--- src/rtl/code_decoder_hs.sv ---
// Registered binary-to-one-hot decoder with valid/ready input and ack-terminated output.
// Optional ack timeout is enabled by defining DECODER_TIMEOUT_EN.
module code_decoder_hs #(
    parameter int CODE_W  = 2,
    parameter int CNT_W   = 8,
    parameter int TIMEOUT = 15
) (
    input  logic                 clk,
    input  logic                 rst_n,
    input  logic                 in_valid,
    input  logic [CODE_W-1:0]    in_code,
    output logic                 in_ready,
    output logic [2**CODE_W-1:0] dec_out,
    output logic                 dec_valid,
    input  logic                 dec_ack,
    output logic [CNT_W-1:0]     txn_cnt,
    output logic                 timeout_err
);

    localparam int NLINES = 2**CODE_W;

    typedef enum logic {IDLE, BUSY} state_t;

    state_t              state_q, state_d;
    logic [NLINES-1:0]   dec_out_q, dec_out_d;
    logic                dec_valid_q, dec_valid_d;
    logic [CNT_W-1:0]    txn_cnt_q, txn_cnt_d;
    logic                accept;

`ifdef DECODER_TIMEOUT_EN
    localparam int TMR_W = (TIMEOUT < 1) ? 1 : $clog2(TIMEOUT + 1);
    logic [TMR_W-1:0]    timer_q, timer_d;
    logic                timeout_err_q, timeout_err_d;
`endif

    // A finishing line can be replaced in the same cycle it is acked.
    assign in_ready = (state_q == IDLE) | ((state_q == BUSY) & dec_ack);
    assign accept   = in_valid & in_ready;

    always_comb begin
        state_d     = state_q;
        dec_out_d   = dec_out_q;
        dec_valid_d = dec_valid_q;
        txn_cnt_d   = txn_cnt_q;
`ifdef DECODER_TIMEOUT_EN
        timer_d       = timer_q;
        timeout_err_d = 1'b0;
`endif
        if (accept) begin
            state_d     = BUSY;
            dec_out_d   = NLINES'(1) << in_code;
            dec_valid_d = 1'b1;
            txn_cnt_d   = txn_cnt_q + 1'b1;
`ifdef DECODER_TIMEOUT_EN
            timer_d     = '0;
`endif
        end else if (state_q == BUSY) begin
            if (dec_ack) begin
                state_d     = IDLE;
                dec_out_d   = '0;
                dec_valid_d = 1'b0;
            end
`ifdef DECODER_TIMEOUT_EN
            // Ack on the limit cycle takes the branch above, so no error then.
            else if (timer_q == TMR_W'(TIMEOUT)) begin
                state_d       = IDLE;
                dec_out_d     = '0;
                dec_valid_d   = 1'b0;
                timeout_err_d = 1'b1;
            end else begin
                timer_d = timer_q + 1'b1;
            end
`endif
        end
    end

    always_ff @(posedge clk or negedge rst_n) begin
        if (!rst_n) begin
            state_q     <= IDLE;
            dec_out_q   <= '0;
            dec_valid_q <= 1'b0;
            txn_cnt_q   <= '0;
        end else begin
            state_q     <= state_d;
            dec_out_q   <= dec_out_d;
            dec_valid_q <= dec_valid_d;
            txn_cnt_q   <= txn_cnt_d;
        end
    end

`ifdef DECODER_TIMEOUT_EN
    always_ff @(posedge clk or negedge rst_n) begin
        if (!rst_n) begin
            timer_q       <= '0;
            timeout_err_q <= 1'b0;
        end else begin
            timer_q       <= timer_d;
            timeout_err_q <= timeout_err_d;
        end
    end

    assign timeout_err = timeout_err_q;
`else
    assign timeout_err = 1'b0;
`endif

    assign dec_out   = dec_out_q;
    assign dec_valid = dec_valid_q;
    assign txn_cnt   = txn_cnt_q;

endmodule

--- config.mk ---
export PLATFORM = ihp-sg13g2
export DESIGN_NAME = code_decoder_hs
export DESIGN_NICKNAME = d
export VERILOG_FILES = /design/src/rtl/code_decoder_hs.sv
export SDC_FILE = /design/constraint.sdc
export NUM_CORES = 1
export LEC_CHECK = 0
export BUFFER_PORTS_ARGS = -buffer_cell sg13g2_buf_2
export CAP_MARGIN = 20
export CORE_MARGIN = 24
export CORE_UTILIZATION = 25
export CTS_CLUSTER_SIZE = 4
export DETAILED_ROUTE_END_ITERATION = 6
export PLACE_DENSITY = 0.52
export SLEW_MARGIN = 10
export SYNTH_ARGS = -nofsm -noshare
export SYNTH_HDL_FRONTEND = slang
export SYNTH_SLANG_ARGS = --single-unit
export TNS_END_PERCENT = 20
--- constraint.sdc ---
create_clock -name clk -period 0.95 [get_ports clk]
set_clock_uncertainty 0.2 [all_clocks]
set_input_delay 0.095 -clock clk [delete_from_list [all_inputs] [get_ports clk]]
set_output_delay 0.095 -clock clk [all_outputs]
set_load 0.01 [all_outputs]
==> impl_results.md, run 1 <==
* Simple logic cell fraction of the synthesized area at between 10% and 20%
* IO Count at 21
* CP Launch Type: flip-flop
* Crit end category: flip-flop
* Crit path cell chain: nand4_1 -> nor3_2 -> nand3_1 -> xnor2_1
* Worst R2R Setup Slack at -30 ps
* F_max at around 1000 MHz
* Full die area at between 0.01 and 0.015 sq mm
* Post-DP Area at around 0.0014 sq mm
* Clock Path Buffers at 2
* Max-fanout violation count at 0
* Initial core utilization at 26.6%
* Post-DP HPWL at 1860 microns
* Final worst slack at -27.3 ps
* Distinct cell type count after synthesis at 20
* Syn_area_per_cell at between 15 and 20 sq um
* Buf/Inv on CP at 0
* Largest net degree at the start of global routing at 9
* Min cycle time layout at just under 1000 ps
* First-pass GRT wire length at approximately 3700 microns
* Ant diodes at 0
* CORE AREA at about 0.0043 sq mm
* Length in cells of the worst reg-to-reg path at 4
* Final setup viols at 3
* Chip height at 116 microns
* Outcome: finished with violations
* PwrDens at between 1000 and 1500 mW/mm^2
* Drt initial violations at 27
* CTS tree: done
* Commonest non-fill, non-tap cell in the layout: buf_2
* # Max-Cap Violations at 0
* Number of I/O port buffers at 19
* Main combinational cell family by area after synthesis: simple AND/OR/NAND/NOR gates
* Tap cells at 0
* Routed Wire Length at 2250 microns
* Worst path slowest cell: dfrbpq_2
* Crit Path Class: flip-flop to flip-flop
* Mapped Area at between 0.001 and 0.0015 sq mm
* Power Total at 1.66 mW
* Critical R2R Launch: txn_cnt[3]
* Number of synthesized register bits at 14
* Tcrit/Tclk final at 103%
* NumNets Final at 110
* Via count at 524
* Hold Path Class: input pin to flip-flop
* Top delay family on crit path: simple AND/OR/NAND/NOR gates
* Synthesized instance count at 60
* Clock root buffer: buf_2
* Fin area at approximately 0.0016 sq mm
* CP peak stage delay at around 210 ps
* XOR/XNOR share of the synthesized area at 10.0%
* # fillers at 292
* RSZ-0062 raised after global routing: yes
* CTS buffer count at 3
* GRT Total Usage at under 10%
* Pleak at around 180 nW
* Final hold slack at -91.9 ps
* Worst slew margin at roughly 95%
* Area delta synth->final at 36.4%
* Clock latency at the later pin of the worst-skew pair at 170 ps
* Capturing point of the worst reg2reg path: txn_cnt[7]
* Hold path start: in_valid
* Peak supply drop at ~3.6 mV
* Highest-count cells in the layout ignoring fill and taps: buf_2 (26), buf_1 (14), dfrbpq_1 (9)
* Least-Margin Pin Slew at around 130 ps
* Gpl congestion at around 0.50
* Net Count, Synth at 66
* Yosys warns at 1
* Post-Place Worst Slack at -45.5 ps
* DRC violations left at 0
* H-tree depth at 1
* Remaining antenna violation count at 0
* Sequential element share of the synthesized area at slightly below 60%
* Clock Sinks at 14
* Vias/cell at about 5.1
* DR pass1 iterations at 2
* Failing checks: hold timing, setup timing
* WL per Instance at about 22 microns
* WP data arrival at 840 ps
* Share of layout cells above drive strength 1 at between 30% and 40%
* Hold Crit Depth at 3
* Gr ovfl total at 0
* Initial antenna violation count at 0
* Final Hold Fails at 3
* Vias in the first global route at just under 600
* Most used flip-flop cell after synthesis: dfrbpq_1
* Compound-Gate Fraction of Synth Area at a little over a tenth
* Hold Path End: txn_cnt[0]
* Slew Limit Fails at 0
* Critical Path Fanout Max at 3
* Hold buffer count at CTS at 4
* CP required at 810 ps
* Reg clk slew, reported paths at about 70 ps
* Fin Setup TNS at -59.7 ps
* Multiplexer share of the synthesized area at around 1.6%
* Die W at ~120 microns
* Rows at 17
what timing repair did:
item | CTS | global route
resized for setup | 2 | 5
endpoints found under the hold margin | 11 | 4
setup buffers | 2 | 1
setup endpoints to repair | 9 | 12
pin swaps | 5 | 4
cell usage after synthesis (all sizes together) (2+ instances only):
master,count,area share (%)
xnor2,6,7.5
inv,5,2.4
dfrbpq,14,59
nand3,2,1.6
a21oi,4,3.1
xor2,2,2.5
nor3,3,3.6
a22oi,5,4.7
o21ai,4,3.1
nor2b,3,2.7
nand2,5,3.1
stage by stage:
| step | hold WS [ps] | util (%) | instances |
|---|---|---|---|
| floorplan | -7.99 | - | 60 |
| global placement | 77.2 | 33.0 | 92 |
| detailed placement | 72.7 | 33.0 | 92 |
| CTS | -81.9 | 35.7 | 102 |
| global route | -92.5 | 36.3 | 103 |
| finish | -91.9 | 36.3 | 103 |
final cells by class:
class	count	area (sq um)	area share [%]
Inverter	5	29.0	1.84
Tie cell	1	7.26	0.460
Multi-Input combinational cell	39	443	28.1
Clock buffer	4	34.5	2.19
Sequential cell	14	695	44.1
Timing Repair Buffer	40	368	23.4
power by group:
part / switching [mW] / total [mW] / internal (mW)
Clock: 0.111 / 0.187 / 0.0752
Combinational: 0.198 / 0.408 / 0.210
Sequential: 0.0563 / 1.06 / 1.01
Total: 0.366 / 1.66 / 1.29
how the worst max path moves through the flow:
stage | depth (start not counted) | slack [ps] | to | from
5_1_grt | 4 | -120 | txn_cnt[7] | txn_cnt[4]
2_1_floorplan | 4 | -30 | txn_cnt[7] | txn_cnt[2]
4_1_cts | 3 | -50 | in_ready | state_q
3_3_place_gp | 4 | -30 | txn_cnt[7] | txn_cnt[1]
3_5_place_dp | 4 | -50 | txn_cnt[4] | txn_cnt[0]
6_report | 4 | -30 | txn_cnt[7] | txn_cnt[3]
worst min-delay path, stage by stage:
cell and delay, ps:
buf_2 80, nand2_2 30, xnor2_1 50
routing by layer:
layer   wire [microns]  track usage (%)
Metal4               2                0
Metal3            1110             4.70
Metal5               0                0
Metal2            1130             5.40
state kept, by name, summed over array words and instances, names as in the netlist:
name and count:
txn_cnt 8, dec_valid 1, state_q 1, dec_out 4
cells by family (layout without fill, tap and decap cells):
| family | count (synthesis) | in the layout |
|---|---|---|
| and+or+nand+nor | 17 | 17 |
| muxes | 1 | 1 |
| AOI/OAI and AO/OA | 13 | 13 |
| DFF | 14 | 14 |
| other | 1 | 1 |
| xor gates and xnor gates | 8 | 8 |
| buffers and inverters | 6 | 49 |
Note: power is estimated with default switching activity, not from simulation.
==> inputs of run 2 (changes only) <==
PLACE_DENSITY = 0.5   (was 0.52)
clock period = 1.05 ns   (was 0.95 ns; I/O delays follow)
==> impl_results.md, run 2 (synthesized netlist as in run 1, its figures left out) <==
* First-pass GRT wire length at 3680 microns (-0.19%)
* CP Launch Type: flip-flop
* Clock Path Buffers at 2 (unchanged)
* Vias/cell at 5.45 (+7.1%)
* Initial core utilization at 26.6% (unchanged)
* Post-DP HPWL at 1860 microns (+0.13%)
* DRC violations left at 0 (unchanged)
* Tap cells at 0 (unchanged)
* # fillers at 289 (-1.0%)
* Fin area at 0.00154 sq mm (-2.4%)
* Layout Cells excl Fill at 96 (-6.8%)
* DR pass1 iterations at 2 (unchanged)
* CTS tree: done
* Vias in the first global route at 579 (-2.0%)
* RSZ-0062 raised after global routing: yes
* CTS buffer count at 3 (unchanged)
* Peak supply drop at 6.01 mV (+66%)
* Share of layout cells above drive strength 1 at 32.3% (-4.6 points)
* Highest-count cells in the layout ignoring fill and taps: buf_2 (22), dfrbpq_1 (12), buf_1 (9)
* Gr ovfl total at 0 (unchanged)
* Worst slew margin at 94.1% (-0.54 points)
* Gpl congestion at 0.489 (-1.5%)
* Final hold slack at -18.2 ps (+73.7 ps)
* Placed cell count at 86 (-6.5%)
* Remaining antenna violation count at 0 (unchanged)
* Area delta synth->final at 33.1%
* WP data arrival at 870 ps (+30 ps)
* Number of I/O port buffers at 19 (unchanged)
* Max-fanout violation count at 0 (unchanged)
* Die W at 116 microns (unchanged)
* Pleak at 183 nW (+1.8%)
* Hold Path Class: input pin to flip-flop
* H-tree depth at 1 (unchanged)
* Clock root buffer: buf_2
* Rows at 17 (unchanged)
* F_max at 985 MHz (-3.7%)
* Clock latency at the later pin of the worst-skew pair at 170 ps (about the same)
* Initial antenna violation count at 0 (unchanged)
* Crit Path Class: flip-flop to flip-flop
* Final setup viols at 0 (-3)
* Hold buffer count at CTS at 4 (unchanged)
* # Max-Cap Violations at 0 (unchanged)
* Commonest non-fill, non-tap cell in the layout: buf_2
* Via count at 523 (-0.19%)
* Crit end category: flip-flop
* Slew Limit Fails at 0 (unchanged)
* Chip height at 116 microns (unchanged)
* Final Hold Fails at 2 (-1)
* CORE AREA at 0.00435 sq mm (unchanged)
* WL per Instance at 24.7 microns (+13%)
* Outcome: finished with violations
* Largest net degree at the start of global routing at 9 (unchanged)
* PwrDens at 1000 mW/mm^2 (-4.7%)
* Drt initial violations at 19 (-30%)
* IO Count at 21 (unchanged)
* NumNets Final at 104 (-5.5%)
* Reg clk slew, reported paths at 80 ps (about the same)
* GRT Total Usage at 2.54% (+0.030 points)
* Least-Margin Pin Slew at 149 ps (+13.6 ps)
* Post-DP Area at 0.00138 sq mm (-3.7%)
* Max FFs per register at 8 (unchanged)
* Clock Sinks at 14 (unchanged)
* Tcrit/Tclk final at 96.7% (-6.2 points)
* Routed Wire Length at 2370 microns (+5.5%)
* Failing checks: hold timing
* Ant diodes at 0 (unchanged)
* CP required at 910 ps (+100 ps)
* Critical Path Fanout Max at 3 (unchanged)
* Min cycle time layout at 1020 ps (+37.9 ps)
* Fin Setup TNS at 0 ps (+59.7 ps)
* Full die area at 0.0135 sq mm (unchanged)
## run 2: critical path, stage by stage (launching register included)
cell and delay, ps:
dfrbpq_1 200, nand2_1 110, nor3_2 150, nand3_1 120, xnor2_1 120
## run 2: layer usage
metal	share of wire, %	wire length (microns)	track usage (%)	up-vias
Metal1	-	-	-	286
Metal2	54	1270	6.12	233
Metal3	45	1070	4.25	4
Metal4	1.2	28	0	0
Metal5	0	0	0	-
## run 2: power by group
part,switching [mW],internal (mW)
combinational,0.193,0.237
clock,0.104,0.0577
sequential,0.0511,0.898
total,0.348,1.19
## run 2: timing repair
action                                  4_1_cts  5_1_grt
setup buffers                                 0        3
endpoints found under the setup margin        0        5
endpoints found under the hold margin        11        1
resized for setup                             0        7
## run 2: path summary, 6_finish.rpt
check | from | end | cells past startpoint | slack (ps)
hold / removal | dec_ack | state_q | 4 | -20
max in group asynchronous | rst_n | txn_cnt[5] | 3 | 110
setup / recovery | txn_cnt[0] | txn_cnt[4] | 4 | 30
hold reg to reg | txn_cnt[7] | txn_cnt[7] | 1 | 90
setup reg to reg | txn_cnt[0] | txn_cnt[4] | 4 | 30
min in group asynchronous | rst_n | state_q | 2 | 350
## run 2: layout make-up
type	count	area (sq um)	share of cell area (%)
Clock buffer	3	27.2	1.77
Inverter	5	29.0	1.89
Multi-Input combinational cell	39	435	28.3
Sequential cell	14	689	44.8
Tie cell	1	7.26	0.472
Timing Repair Buffer	34	350	22.8
## run 2: per-stage QoR
step	setup slack, ps	hold WS [ps]	util (%)	total power, mW
finish	34.8	-18.2	35.4	1.54
global route	-79.1	-15.9	35.4	1.63
CTS	6.67	0.130	33.9	1.46
detailed placement	25.8	74.2	31.7	1.30
global placement	50.0	77.6	31.7	1.29
floorplan	52.8	2.01	-	1.11
==> inputs of run 3 (changes only) <==
BUFFER_PORTS_ARGS = -buffer_cell sg13g2_buf_1   (was -buffer_cell sg13g2_buf_2)
==> impl_results.md, run 3 (synthesized netlist as in run 1, its figures left out) <==
* Slew Limit Fails at 0 (unchanged)
* Initial core utilization at 26.6% (unchanged)
* Placed cell count at 89 (+3.5%)
* Min cycle time layout at 1010 ps (-9.10 ps)
* DRC violations left at 0 (unchanged)
* Remaining antenna violation count at 0 (unchanged)
* Chip height at 116 microns (unchanged)
* Hold buffer count at CTS at 1 (-3)
* CP required at 920 ps (about the same)
* GRT Total Usage at 2.48% (-0.059 points)
* CORE AREA at 0.00435 sq mm (unchanged)
* Clock power frac at 11.5% (+1.0 points)
* Clock latency at the later pin of the worst-skew pair at 180 ps (about the same)
* GR peak layer: Metal2
* Post-DP HPWL at 1880 microns (+0.97%)
* Largest net degree at the start of global routing at 9 (unchanged)
* Commonest non-fill, non-tap cell in the layout: buf_1
* Via count at 493 (-5.7%)
* Die W at 116 microns (unchanged)
* Buf/Inv on CP at 0 (unchanged)
* Finished Core Util at 33.0% (-2.4 points)
* Reg clk slew, reported paths at 80 ps (about the same)
* CTS buffer count at 3 (unchanged)
* WL per Instance at 23.7 microns (-4.2%)
* Ant diodes at 0 (unchanged)
* IO Count at 21 (unchanged)
* First-pass GRT wire length at 3590 microns (-2.4%)
* Outcome: finished with violations
* Gr ovfl total at 0 (unchanged)
* Crit Path Class: flip-flop to flip-flop
* Tap cells at 0 (unchanged)
* WP data arrival at 880 ps (about the same)
* NetSw at 323 uW (-7.1%)
* Int Pwr at 1.09 mW (-8.4%)
* Metal2 Usage GRT at 5.91% (-0.21 points)
* Register share of total power at 66.5% (+4.9 points)
* Max FFs per register at 8 (unchanged)
* Highest-count cells in the layout ignoring fill and taps: buf_1 (29), dfrbpq_1 (13), xnor2_1 (6), buf_2 (6)
* Crit end category: flip-flop
* Hold Path Class: input pin to flip-flop
* Peak supply drop at 5.46 mV (-9.2%)
* Final hold slack at -10.9 ps (+7.24 ps)
* Failing checks: hold timing
* Hold Crit Depth at 4 (unchanged)
* Metal4 usage at 0% (unchanged)
* Top delay family on crit path: simple AND/OR/NAND/NOR gates
* DR pass1 iterations at 2 (unchanged)
* Number of I/O port buffers at 19 (unchanged)
* Routed Wire Length at 2250 microns (-5.2%)
* Full die area at 0.0135 sq mm (unchanged)
* Final setup viols at 0 (unchanged)
* Clock Sinks at 14 (unchanged)
* Drt initial violations at 26 (+7)
* Grt Metal3 use at 4.20% (-0.052 points)
* NumNets Final at 103 (-0.96%)
* Final Hold Fails at 1 (-1)
* Power Total at 1.42 mW (-8.1%)
* Comb power frac at 22.0% (-5.9 points)
* Layout Cells excl Fill at 95 (-1.0%)
* Vias/cell at 5.19 (-4.7%)
* RSZ-0062 raised after global routing: yes
* Rows at 17 (unchanged)
* Pleak at 186 nW (+1.5%)
* H-tree depth at 1 (unchanged)
* Vias in the first global route at 560 (-3.3%)
* Least-Margin Pin Slew at 228 ps (+79.3 ps)
* # Max-Cap Violations at 0 (unchanged)
* Initial antenna violation count at 0 (unchanged)
* Length in cells of the worst reg-to-reg path at 4 (unchanged)
* Critical Path Fanout Max at 3 (unchanged)
* Area delta synth->final at 24.0%
* Gpl congestion at 0.491 (+0.47%)
* PwrDens at 988 mW/mm^2 (-1.3%)
* CP peak stage delay at 200 ps (about the same)
* Sw frac at 22.8% (+0.25 points)
* Clock Path Buffers at 2 (unchanged)
* Max-fanout violation count at 0 (unchanged)
* Share of layout cells above drive strength 1 at 11.6% (-21 points)
* Clock root buffer: buf_2
* Worst path slowest cell: dfrbpq_1
* CTS tree: done
* Worst slew margin at 90.9% (-3.2 points)
* Crit path cell chain: nand4_1 -> nor3_2 -> nand3_1 -> xnor2_1
* Tcrit/Tclk final at 95.8% (-0.87 points)
* Worst R2R Setup Slack at 40 ps (about the same)
* # fillers at 295 (+2.1%)
* CP Launch Type: flip-flop
* Fin Setup TNS at 0 ps (unchanged)
* Total stage count of the critical path at 4 (unchanged)
* F_max at 994 MHz (+0.90%)
==> run 3: timing repair <==
item / in CTS / in global routing
pin swaps: 0 / 6
endpoints found under the setup margin: 1 / 7
hold endpoints to repair: 3 / 1
resized for setup: 1 / 3
setup buffers: 1 / 1
==> run 3: power groups by stage <==
stage	Sequential, mW	Combinational [mW]	Clock (mW)
final	0.942	0.311	0.163
after global routing	0.952	0.358	0.190
after CTS	0.938	0.325	0.171
after detailed placement	0.952	0.323	0
after global placement	0.955	0.313	0
after floorplan	1.00	0.112	0
==> run 3: cell type report <==
class                      count  area [sq um]  share of cell area [%]
tie                            1          7.26                   0.506
sequential                    14           688                    48.0
inverter                       5          29.0                    2.03
clock buffer                   3          27.2                    1.90
timing repair buffer          33           254                    17.7
multi-input combinational     39           428                    29.9
==> run 3: worst min-delay path: stages <==
cell and delay [ps]:
buf_1 70, nor2b_2 70, inv_2 50, nand2_1 50
==> run 3: final timing paths <==
path                                 start          to
worst max-delay path            txn_cnt[2]  txn_cnt[7]
worst min-delay path               dec_ack     state_q
worst max register to register  txn_cnt[2]  txn_cnt[7]
worst min register to register  txn_cnt[7]  txn_cnt[7]
max in group asynchronous            rst_n  txn_cnt[6]
min in group asynchronous            rst_n  dec_out[3]
==> run 3: per-stage QoR <==
step	setup slack [ps]	area (sq um)
2_1_floorplan	52.8	1160
3_3_place_gp	20.6	1370
3_5_place_dp	33.8	1370
4_1_cts	8.10	1420
5_1_grt	-64.5	1430
6_report	43.9	1430
==> run 3: metal layers <==
layer | vias up | wire length [microns]
Metal1 | 287 | -
Metal2 | 202 | 1220
Metal3 | 4 | 1020
Metal4 | 0 | 11
Metal5 | - | 0
